[src/rtl/fb_port_arbiter_if.sv]
// Frame RAM arbiter bus: display read port, host write port,
// bank swap control and the RAM-side port.
interface fb_port_arbiter_if #(
    parameter int ADDR_WIDTH      = 11,
    parameter int DATA_WIDTH      = 16,
    parameter int STALL_CNT_WIDTH = 8
);
    logic                       disp_req;
    logic [ADDR_WIDTH-1:0]      disp_addr;
    logic [DATA_WIDTH-1:0]      disp_data;
    logic                       disp_valid;
    logic                       wr_valid;
    logic                       wr_ready;
    logic [ADDR_WIDTH-1:0]      wr_addr;
    logic [DATA_WIDTH-1:0]      wr_data;
    logic                       frame_start;
    logic                       swap_req;
    logic                       swap_ack;
    logic [ADDR_WIDTH:0]        ram_addr;
    logic                       ram_we;
    logic [DATA_WIDTH-1:0]      ram_wdata;
    logic [DATA_WIDTH-1:0]      ram_rdata;
    logic [STALL_CNT_WIDTH-1:0] wr_stall_count;

    modport slave (
        input  disp_req, disp_addr,
        output disp_data, disp_valid,
        input  wr_valid, wr_addr, wr_data,
        output wr_ready,
        input  frame_start, swap_req,
        output swap_ack,
        output ram_addr, ram_we, ram_wdata,
        input  ram_rdata,
        output wr_stall_count
    );

    modport master (
        output disp_req, disp_addr,
        input  disp_data, disp_valid,
        output wr_valid, wr_addr, wr_data,
        input  wr_ready,
        output frame_start, swap_req,
        input  swap_ack,
        input  ram_addr, ram_we, ram_wdata,
        output ram_rdata,
        input  wr_stall_count
    );
endinterface

[src/rtl/fb_port_arbiter.sv]
// Single-port frame RAM arbiter: display reads win, host writes drain idle cycles.
// Optional double buffering enabled by defining BANK_SWAP_EN.
module fb_port_arbiter #(
    parameter int ADDR_WIDTH      = 11,
    parameter int DATA_WIDTH      = 16,
    parameter int STALL_CNT_WIDTH = 8
) (
    input  logic               clk_in,
    input  logic               reset,
    fb_port_arbiter_if.slave   bus
);
    typedef enum logic [1:0] {
        GNT_IDLE  = 2'd0,
        GNT_DISP  = 2'd1,
        GNT_WRITE = 2'd2
    } grant_t;

    logic                       r_pend_valid;
    logic [ADDR_WIDTH-1:0]      r_pend_addr;
    logic [DATA_WIDTH-1:0]      r_pend_data;
    logic [ADDR_WIDTH:0]        r_ram_addr;
    logic                       r_ram_we;
    logic [DATA_WIDTH-1:0]      r_ram_wdata;
    logic                       r_dv1;
    logic                       r_dv2;
    logic [STALL_CNT_WIDTH-1:0] r_stall;

    grant_t w_grant;
    logic   w_drain;
    logic   w_accept;
    logic   w_front;
    logic   w_back;
    logic   w_swap_ack;

    assign w_drain  = r_pend_valid && !bus.disp_req;
    assign w_accept = bus.wr_valid && bus.wr_ready;

    always_comb begin
        w_grant = GNT_IDLE;
        if (bus.disp_req)
            w_grant = GNT_DISP;
        else if (r_pend_valid)
            w_grant = GNT_WRITE;
    end

    always_ff @(posedge clk_in) begin
        if (reset) begin
            r_ram_addr  <= '0;
            r_ram_we    <= 1'b0;
            r_ram_wdata <= '0;
        end else begin
            r_ram_we <= 1'b0;
            case (w_grant)
                GNT_DISP: r_ram_addr <= {w_front, bus.disp_addr};
                GNT_WRITE: begin
                    r_ram_addr  <= {w_back, r_pend_addr};
                    r_ram_we    <= 1'b1;
                    r_ram_wdata <= r_pend_data;
                end
                default: ;
            endcase
        end
    end

    // A drain and an accept in the same cycle refill the buffer.
    always_ff @(posedge clk_in) begin
        if (reset) begin
            r_pend_valid <= 1'b0;
            r_pend_addr  <= '0;
            r_pend_data  <= '0;
        end else if (w_accept) begin
            r_pend_valid <= 1'b1;
            r_pend_addr  <= bus.wr_addr;
            r_pend_data  <= bus.wr_data;
        end else if (w_drain) begin
            r_pend_valid <= 1'b0;
        end
    end

    always_ff @(posedge clk_in) begin
        if (reset) begin
            r_dv1   <= 1'b0;
            r_dv2   <= 1'b0;
            r_stall <= '0;
        end else begin
            r_dv1 <= bus.disp_req;
            r_dv2 <= r_dv1;
            if (r_pend_valid && bus.disp_req && !(&r_stall))
                r_stall <= r_stall + 1'b1;
        end
    end

`ifdef BANK_SWAP_EN
    logic r_front;
    logic r_swap_pend;
    logic r_swap_ack;
    logic w_swap_go;

    // Swap waits for an empty buffer so a queued write never
    // lands in the bank that has just become visible.
    assign w_swap_go = bus.frame_start && !r_pend_valid &&
                       (r_swap_pend || bus.swap_req);

    always_ff @(posedge clk_in) begin
        if (reset) begin
            r_front     <= 1'b0;
            r_swap_pend <= 1'b0;
            r_swap_ack  <= 1'b0;
        end else begin
            r_swap_ack <= w_swap_go;
            if (w_swap_go) begin
                r_front     <= ~r_front;
                r_swap_pend <= 1'b0;
            end else if (bus.swap_req) begin
                r_swap_pend <= 1'b1;
            end
        end
    end

    assign w_front    = r_front;
    assign w_back     = ~r_front;
    assign w_swap_ack = r_swap_ack;
`else
    logic w_unused_swap;

    assign w_unused_swap = bus.swap_req ^ bus.frame_start;
    assign w_front       = 1'b0;
    assign w_back        = 1'b0;
    assign w_swap_ack    = 1'b0;
`endif

    assign bus.disp_data      = bus.ram_rdata;
    assign bus.disp_valid     = r_dv2;
    assign bus.wr_ready       = !r_pend_valid || w_drain;
    assign bus.swap_ack       = w_swap_ack;
    assign bus.ram_addr       = r_ram_addr;
    assign bus.ram_we         = r_ram_we;
    assign bus.ram_wdata      = r_ram_wdata;
    assign bus.wr_stall_count = r_stall;
endmodule

[src/flat_wrapper.sv]
// flat-port wrapper written by rule: the top's interface ports become plain ports
module fb_port_arbiter_flat 
#(
    parameter int ADDR_WIDTH      = 11,
    parameter int DATA_WIDTH      = 16,
    parameter int STALL_CNT_WIDTH = 8
)
  (clk_in, reset, bus_disp_req, bus_disp_addr, bus_disp_data, bus_disp_valid, bus_wr_valid, bus_wr_addr, bus_wr_data, bus_wr_ready, bus_frame_start, bus_swap_req, bus_swap_ack, bus_ram_addr, bus_ram_we, bus_ram_wdata, bus_ram_rdata, bus_wr_stall_count);
  fb_port_arbiter_if #(.ADDR_WIDTH(ADDR_WIDTH), .DATA_WIDTH(DATA_WIDTH), .STALL_CNT_WIDTH(STALL_CNT_WIDTH)) bus_i ();
  input  logic clk_in;
  input  logic reset;
  input wire logic [$bits(bus_i.disp_req)-1:0] bus_disp_req;
  input wire logic [$bits(bus_i.disp_addr)-1:0] bus_disp_addr;
  output wire logic [$bits(bus_i.disp_data)-1:0] bus_disp_data;
  output wire logic [$bits(bus_i.disp_valid)-1:0] bus_disp_valid;
  input wire logic [$bits(bus_i.wr_valid)-1:0] bus_wr_valid;
  input wire logic [$bits(bus_i.wr_addr)-1:0] bus_wr_addr;
  input wire logic [$bits(bus_i.wr_data)-1:0] bus_wr_data;
  output wire logic [$bits(bus_i.wr_ready)-1:0] bus_wr_ready;
  input wire logic [$bits(bus_i.frame_start)-1:0] bus_frame_start;
  input wire logic [$bits(bus_i.swap_req)-1:0] bus_swap_req;
  output wire logic [$bits(bus_i.swap_ack)-1:0] bus_swap_ack;
  output wire logic [$bits(bus_i.ram_addr)-1:0] bus_ram_addr;
  output wire logic [$bits(bus_i.ram_we)-1:0] bus_ram_we;
  output wire logic [$bits(bus_i.ram_wdata)-1:0] bus_ram_wdata;
  input wire logic [$bits(bus_i.ram_rdata)-1:0] bus_ram_rdata;
  output wire logic [$bits(bus_i.wr_stall_count)-1:0] bus_wr_stall_count;
  assign bus_i.disp_req = bus_disp_req;
  assign bus_i.disp_addr = bus_disp_addr;
  assign bus_disp_data = bus_i.disp_data;
  assign bus_disp_valid = bus_i.disp_valid;
  assign bus_i.wr_valid = bus_wr_valid;
  assign bus_i.wr_addr = bus_wr_addr;
  assign bus_i.wr_data = bus_wr_data;
  assign bus_wr_ready = bus_i.wr_ready;
  assign bus_i.frame_start = bus_frame_start;
  assign bus_i.swap_req = bus_swap_req;
  assign bus_swap_ack = bus_i.swap_ack;
  assign bus_ram_addr = bus_i.ram_addr;
  assign bus_ram_we = bus_i.ram_we;
  assign bus_ram_wdata = bus_i.ram_wdata;
  assign bus_i.ram_rdata = bus_ram_rdata;
  assign bus_wr_stall_count = bus_i.wr_stall_count;
  fb_port_arbiter #(.ADDR_WIDTH(ADDR_WIDTH), .DATA_WIDTH(DATA_WIDTH), .STALL_CNT_WIDTH(STALL_CNT_WIDTH)) u_core (.clk_in(clk_in), .reset(reset), .bus(bus_i));
endmodule
[config.mk]
export PLATFORM = ihp-sg13g2
export DESIGN_NAME = fb_port_arbiter_flat
export DESIGN_NICKNAME = d
export VERILOG_FILES = /design/src/rtl/fb_port_arbiter_if.sv /design/src/rtl/fb_port_arbiter.sv /design/src/flat_wrapper.sv
export SDC_FILE = /design/constraint.sdc
export NUM_CORES = 1
export LEC_CHECK = 0
export BUFFER_PORTS_ARGS = -buffer_cell sg13g2_buf_4
export CAP_MARGIN = 15
export CORE_MARGIN = 20
export CORE_UTILIZATION = 54
export CTS_BUF_LIST = sg13g2_buf_8
export CTS_CLUSTER_DIAMETER = 50
export CTS_CLUSTER_SIZE = 8
export DETAILED_ROUTE_END_ITERATION = 6
export GPL_TIMING_DRIVEN = 0
export PLACE_DENSITY = 0.85
export SLEW_MARGIN = 20
export SYNTH_ARGS = -nofsm -noshare
export SYNTH_HDL_FRONTEND = slang
export SYNTH_SLANG_ARGS = --single-unit
[constraint.sdc]
create_clock -name clk_in -period 1.2 [get_ports clk_in]
set_input_delay 0.06 -clock clk_in [delete_from_list [all_inputs] [get_ports clk_in]]
set_output_delay 0.06 -clock clk_in [all_outputs]
set_load 0.1 [all_outputs]
==> results.toml, run 1 <==
[synth]
synth.avg_cell_area_sq_um = 17.36
netlist.area_leader.share = 0.5611
synth_commonest_cells = "dfrbpq_1, a21oi_1, nand2_1"
ys_warn_count = 1
netlist_area_sq_um = 5763
yosysTopAreaCell = "dfrbpq_1"
yosys-top-cells-area = "dfrbpq_1, a21oi_1, nand3_1, o21ai_1, nand2_1"
synthFlopType = "dfrbpq_1"
ys_ff_latch = 66
synth_seq_area_share = 0.5611
synthCells = 332
yosysMostFrequentCell = "dfrbpq_1"
ys_types = 24

[power]
ir_worst_vdd_uv = 4776
p_int_uw = 4413
comb_power_share = 0.127
switchingPower_uw = 1134
p_total_uw = 5547
seqPwrFrac = 0.562
p_leak_uw = 0.1759
pwr-share-clk = 0.310
powerDensity_nw_per_um2 = 658.9
switching_share = 0.2045

[clock_tree]
cts-htree-levels = 4
cts_num_sinks = 66
path_clk_slew_ns = 0.03
clockRootBuffer = "buf_8"
cts-buffers-inserted = 17
worstSkewPairLatency_ns = 0.22
cts_setup_buffers = 0
cts_tree = "built"
cts_buffer_depth = 2

[setup_path]
arrival_ns = 1.23
crit_path_max_fanout = 8
r2r_start = "u_core.r_pend_valid"
reg2reg_to = "u_core.r_pend_data[9]"
rr_worst_depth = 9
end_kind = "flip-flop"
cp.required_ns = 1.29
r2r_setup_slack_ns = 0.06
setup.worst_path.class = "flip-flop to flip-flop"
cp-start-kind = "flip-flop"

[sta]
fin_skew_ns = 0.005086
whs_ns = 0.01198
setup_viol = 0
min_period_over_period = 0.9501
fanout_violations = 1
fin_crit_ns = 1.140
hold_violations = 0
worst_pin_slew_ns = 0.2246
maxSlewHeadroom = 0.9104
slew_violations = 0
fmax_ghz = 0.8771
rsz0062_at_grt = "no"

[die]
fp.dieH_um = 143.3
start_util = 0.5708
rows = 26
coreArea_sq_um = 10100
io_pins = 116
dieWidth_um = 143.3
tapCellCount = 0
die_area_sq_um = 20530

[route]
drtIter0Drc = 193
ant_nets = 0
route.metal4.wl_um = 403
vias = 2895
drc = 0
via_per_inst = 5.207
wl_metal3_mm = 5.780
drt-metal2-wl_mm = 7.563
wl_mm = 13.75
drt-wirelength-per-cell_um = 24.72
first_pass_iters = 4

[global_routing]
grt_antenna_before_repair = 0
grt_pass1_wl_mm = 20.52
grt_usage = 0.09305
gr-total-overflow = 0
grt_max_degree = 17
grt_pass1_vias = 2986

[placement]
port_buffers = 94
hpwlAfterDp_mm = 10.84
finalWeightedCongestion = 0.5329

[worst_hold_path]
min_to = "u_core.r_pend_data[5]"
hp-start = "bus_wr_data[5]"
hold_path_depth = 3
hold_path.class = "input pin to flip-flop"

[outcome]
violations = "max-fanout violations"
status = "finished, violations left"

[cells_and_area]
fin_util = 0.8339
area_delta_synth_final_pct = 46.10
seq_area_sq_um = 3233
multi_input_area_sq_um = 2003
layout-drive-gt1-share = 0.2392
fillers = 379
nNetsFinal = 604
antenna_cells = 0

[job]
drv_cap = 0
-- how the worst max path moves through the flow --
stage                                       from                            to  slack (ns)
floorplan           u_core.bus.wr_stall_count[1]  u_core.bus.wr_stall_count[5]        0.02
global placement             u_core.r_pend_valid      u_core.bus.ram_wdata[13]        0.30
detailed placement           u_core.r_pend_valid         u_core.r_pend_data[9]       -0.12
CTS                          u_core.r_pend_valid         u_core.r_pend_data[9]       0.002
global route                 u_core.r_pend_valid         u_core.r_pend_addr[1]       0.009
finish                       u_core.r_pend_valid         u_core.r_pend_data[9]        0.06
-- registers in the layout (all words and copies together), names as in the netlist --
register and cells:
u_core.r_pend_addr 11, u_core.bus.ram_wdata 16, u_core.r_pend_valid 1, u_core.r_dv1 1, u_core.bus.ram_addr 11, u_core.bus.ram_we 1
u_core.r_pend_data 16, u_core.bus.wr_stall_count 8, u_core.bus.disp_valid 1
-- layer usage --
metal   vias to the layer above  GRT usage  part of all wire
Metal1                     1549          -                 -
Metal3                       82     0.1372              0.42
Metal2                     1264     0.2483              0.55
Metal5                        -          0                 0
Metal4                        0          0             0.029
-- area by class of cell --
cell class / count / area share
clock buffer: 17 / 0.04763
multi-input combinational: 213 / 0.2379
clock inverter: 14 / 0.009052
inverter: 6 / 0.004095
tie: 68 / 0.05862
buffer: 45 / 0.05668
sequential: 66 / 0.3841
timing repair buffer: 127 / 0.2019
-- placed cells by master, fill, tap and decap left out, drive strengths merged --
cell	count
nor2	14
nand4	1
nor4	1
nor3	14
tiehi	66
nor2b	16
dfrbpq	66
and2	2
nand2b	1
and3	1
tielo	2
buf	181
a21oi	52
mux2	13
nand3	31
o21ai	29
and4	5
dlygate4sd3	8
nand2	33
inv	20
-- metrics by stage --
step	cell area, sq um	TNS (ns)	setup slack [ns]	std cells
after floorplan	6242	0	0.01693	398
after global placement	7606	0	0.2963	492
after detailed placement	7787	-1.439	-0.1211	517
after CTS	8272	0	0.001804	548
after global routing	8419	0	0.009246	556
final	8419	0	0.05988	556
-- what timing repair did --
item | in CTS | in global routing
hold buffers | 0 | 8
endpoints found under the setup margin | 16 | 12
hold endpoints to repair | 0 | 8
gates resized for setup | 4 | 3
-- worst max-delay path: stages (launching register included) --
cell,delay (ns)
dfrbpq_1,0.19
buf_8,0.09
and2_1,0.08
inv_1,0.08
buf_8,0.09
buf_4,0.11
buf_8,0.08
buf_4,0.10
nand3_1,0.09
a21oi_1,0.09
-- cells by family after synthesis --
group | after synthesis | synth area share
other cells | 2 | 0.002519
flops | 66 | 0.5611
compound gates | 81 | 0.1275
mux | 13 | 0.04093
simple gates | 119 | 0.1792
buf+inv | 51 | 0.08879
-- power groups by stage --
stage                     clock network [uW]  registers (uW)  logic (uW)
after floorplan                            0            3260         322
after global placement                     0            3140         647
after detailed placement                   0            3150         678
after CTS                               1730            3120         682
after global routing                    1830            3120         744
final                                   1720            3120         705
Power figures use the tool's default switching activity.
==> inputs of run 2 (changes only) <==
- ABC_AREA: default -> 1
- PLACE_DENSITY: 0.85 -> 0.87
==> results.toml, run 2 <==
[sta]
fmax_ghz = 0.8883
fin_skew_ns = 0.003464
rsz0062_at_grt = "no"
fin_crit_ns = 1.126
setup_viol = 0
slew_violations = 0
fanout_violations = 1
min_period_over_period = 0.9381
hold_violations = 0
whs_ns = 0.02551
worst_pin_slew_ns = 0.2315
fin_tns_setup_ns = 0
maxSlewHeadroom = 0.9077

[global_routing]
gr-total-overflow = 0
grt_pass1_vias = 2694
grt_pass1_wl_mm = 18.90
grt_usage = 0.08992
grt_antenna_before_repair = 0
grt_max_degree = 17

[die]
fp.dieH_um = 138.9
rows = 25
dieWidth_um = 138.9
io_pins = 116
tapCellCount = 0
coreArea_sq_um = 9299
die_area_sq_um = 19300
start_util = 0.5682

[clock_tree]
cts-buffers-inserted = 17
path_clk_slew_ns = 0.03
ctsHoldBuffers = 0
clockRootBuffer = "buf_8"
cts_tree = "built"
cts-htree-levels = 4
cts_buffer_depth = 2
worstSkewPairLatency_ns = 0.22
cts_num_sinks = 66

[setup_path]
end_kind = "flip-flop"
cp.required_ns = 1.29
cp-start-kind = "flip-flop"
reg2reg_to = "u_core.r_pend_addr[1]"
crit_path_max_fanout = 8
arrival_ns = 1.22
rr_worst_depth = 8
setup.worst_path.class = "flip-flop to flip-flop"
r2r_start = "u_core.r_pend_valid"
r2r_setup_slack_ns = 0.07

[synth]
synth_commonest_cells = "dfrbpq_1, a21oi_1, o21ai_1"
netlist_area_sq_um = 5284
ys_ff_latch = 66
synthCells = 308
synth.avg_cell_area_sq_um = 17.15
yosysMostFrequentCell = "dfrbpq_1"
netlist.area_leader.share = 0.6120
synthFlopType = "dfrbpq_1"
yosysTopAreaCell = "dfrbpq_1"
ys_types = 22
synth_seq_area_share = 0.6120
ys_warn_count = 1
yosys-top-cells-area = "dfrbpq_1, a21oi_1, o21ai_1, buf_1, inv_1"

[cells_and_area]
layout_common_cells = "buf_4, tiehi, dfrbpq_1"
layout_commonest_cell = "buf_4"
area_delta_synth_final_pct = 47.91
layout-drive-gt1-share = 0.2778
fillers = 328
antenna_cells = 0
postLayoutCellArea_sq_um = 7815
fin_util = 0.8404
seq_area_sq_um = 3242
multi_input_area_sq_um = 1560
nNetsFinal = 570

[outcome]
violations = "max-fanout violations"
status = "finished, violations left"

[route]
ant_nets = 0
wl_mm = 12.51
via_per_inst = 5.121
drtIter0Drc = 148
drt-wirelength-per-cell_um = 23.97
vias = 2673
first_pass_iters = 4
drc = 0

[power]
pwr-share-clk = 0.302
seqPwrFrac = 0.565
ir_worst_vdd_uv = 8416
comb_power_share = 0.133
p_leak_uw = 0.1600
switchingPower_uw = 1182
switching_share = 0.2108
powerDensity_nw_per_um2 = 717.3
p_total_uw = 5606
p_int_uw = 4424

[worst_hold_path]
min_to = "u_core.r_dv1"
hp-start = "bus_disp_req"
hold_path_depth = 3
hold_path.class = "input pin to flip-flop"

[placement]
port_buffers = 95
finalWeightedCongestion = 0.5525
place_area_sq_um = 7299
hpwlAfterDp_mm = 10.10

[job]
drv_cap = 0
==> run 2: worst max-delay path by stage <==
stage	startpoint	slack, ns	depth (start not counted)	end
after detailed placement	u_core.r_pend_valid	-0.06	8	u_core.r_pend_addr[1]
after CTS	u_core.r_pend_valid	0.05	6	u_core.bus.ram_wdata[11]
after global placement	u_core.bus.wr_stall_count[0]	0.14	7	u_core.bus.wr_stall_count[2]
final	u_core.r_pend_valid	0.07	8	u_core.r_pend_addr[1]
after global routing	u_core.r_pend_valid	0.02	6	u_core.bus.ram_wdata[7]
after floorplan	u_core.bus.wr_stall_count[0]	0.01	7	u_core.bus.wr_stall_count[5]
==> run 2: worst max-delay path, stage by stage (launching register included) <==
cell	delay (ns)
dfrbpq_1	0.21
nand2_2	0.08
nand2_1	0.05
buf_2	0.09
buf_2	0.13
buf_2	0.12
buf_2	0.14
o21ai_1	0.09
a21oi_1	0.09
==> run 2: cell type report <==
type	count	area share
multi-input combinational	167	0.1997
timing repair buffer	117	0.1990
clock inverter	14	0.009752
sequential	66	0.4149
inverter	37	0.02647
clock buffer	17	0.05131
buffer	36	0.03576
tie	68	0.06315
==> run 2: per-layer routing <==
metal   share of wire  GRT usage  wire length [um]  vias up
Metal1              -          -                 -     1416
Metal2           0.57     0.2415              7101     1189
Metal3           0.41     0.1303              5118       68
Metal4          0.023   0.002165               292        0
Metal5              0          0                 0        -
==> run 2: what timing repair did <==
item                       CTS  global route
pin swaps                    0             2
setup endpoints to repair   29            22
setup buffers                0             2
cloned                       0             0
gates resized for setup      7             3
==> run 2: power by group through the flow <==
stage,Sequential [uW],Combinational [uW],Clock (uW)
after global placement,3190,700,0
after global routing,3170,788,1810
final,3170,744,1690
after CTS,3170,741,1720
after detailed placement,3190,733,0
after floorplan,3370,286,0
==> run 2: kinds of logic (layout without fill, tap and decap cells) <==
group,Yosys count,after routing,share of synthesized area
AOI/OAI and AO/OA,109,109,0.1991
xor gates and xnor gates,5,5,0.01374
other,2,68,0.002747
and+or+nand+nor,53,53,0.08036
DFF,66,66,0.6120
buffers and inverters,73,221,0.09204
==> run 2: metrics by stage <==
stage / instances / setup slack (ns)
after CTS: 520 / 0.04596
after global routing: 522 / 0.01600
after floorplan: 374 / 0.01241
after global placement: 469 / 0.1447
after detailed placement: 489 / -0.05696
final: 522 / 0.07429
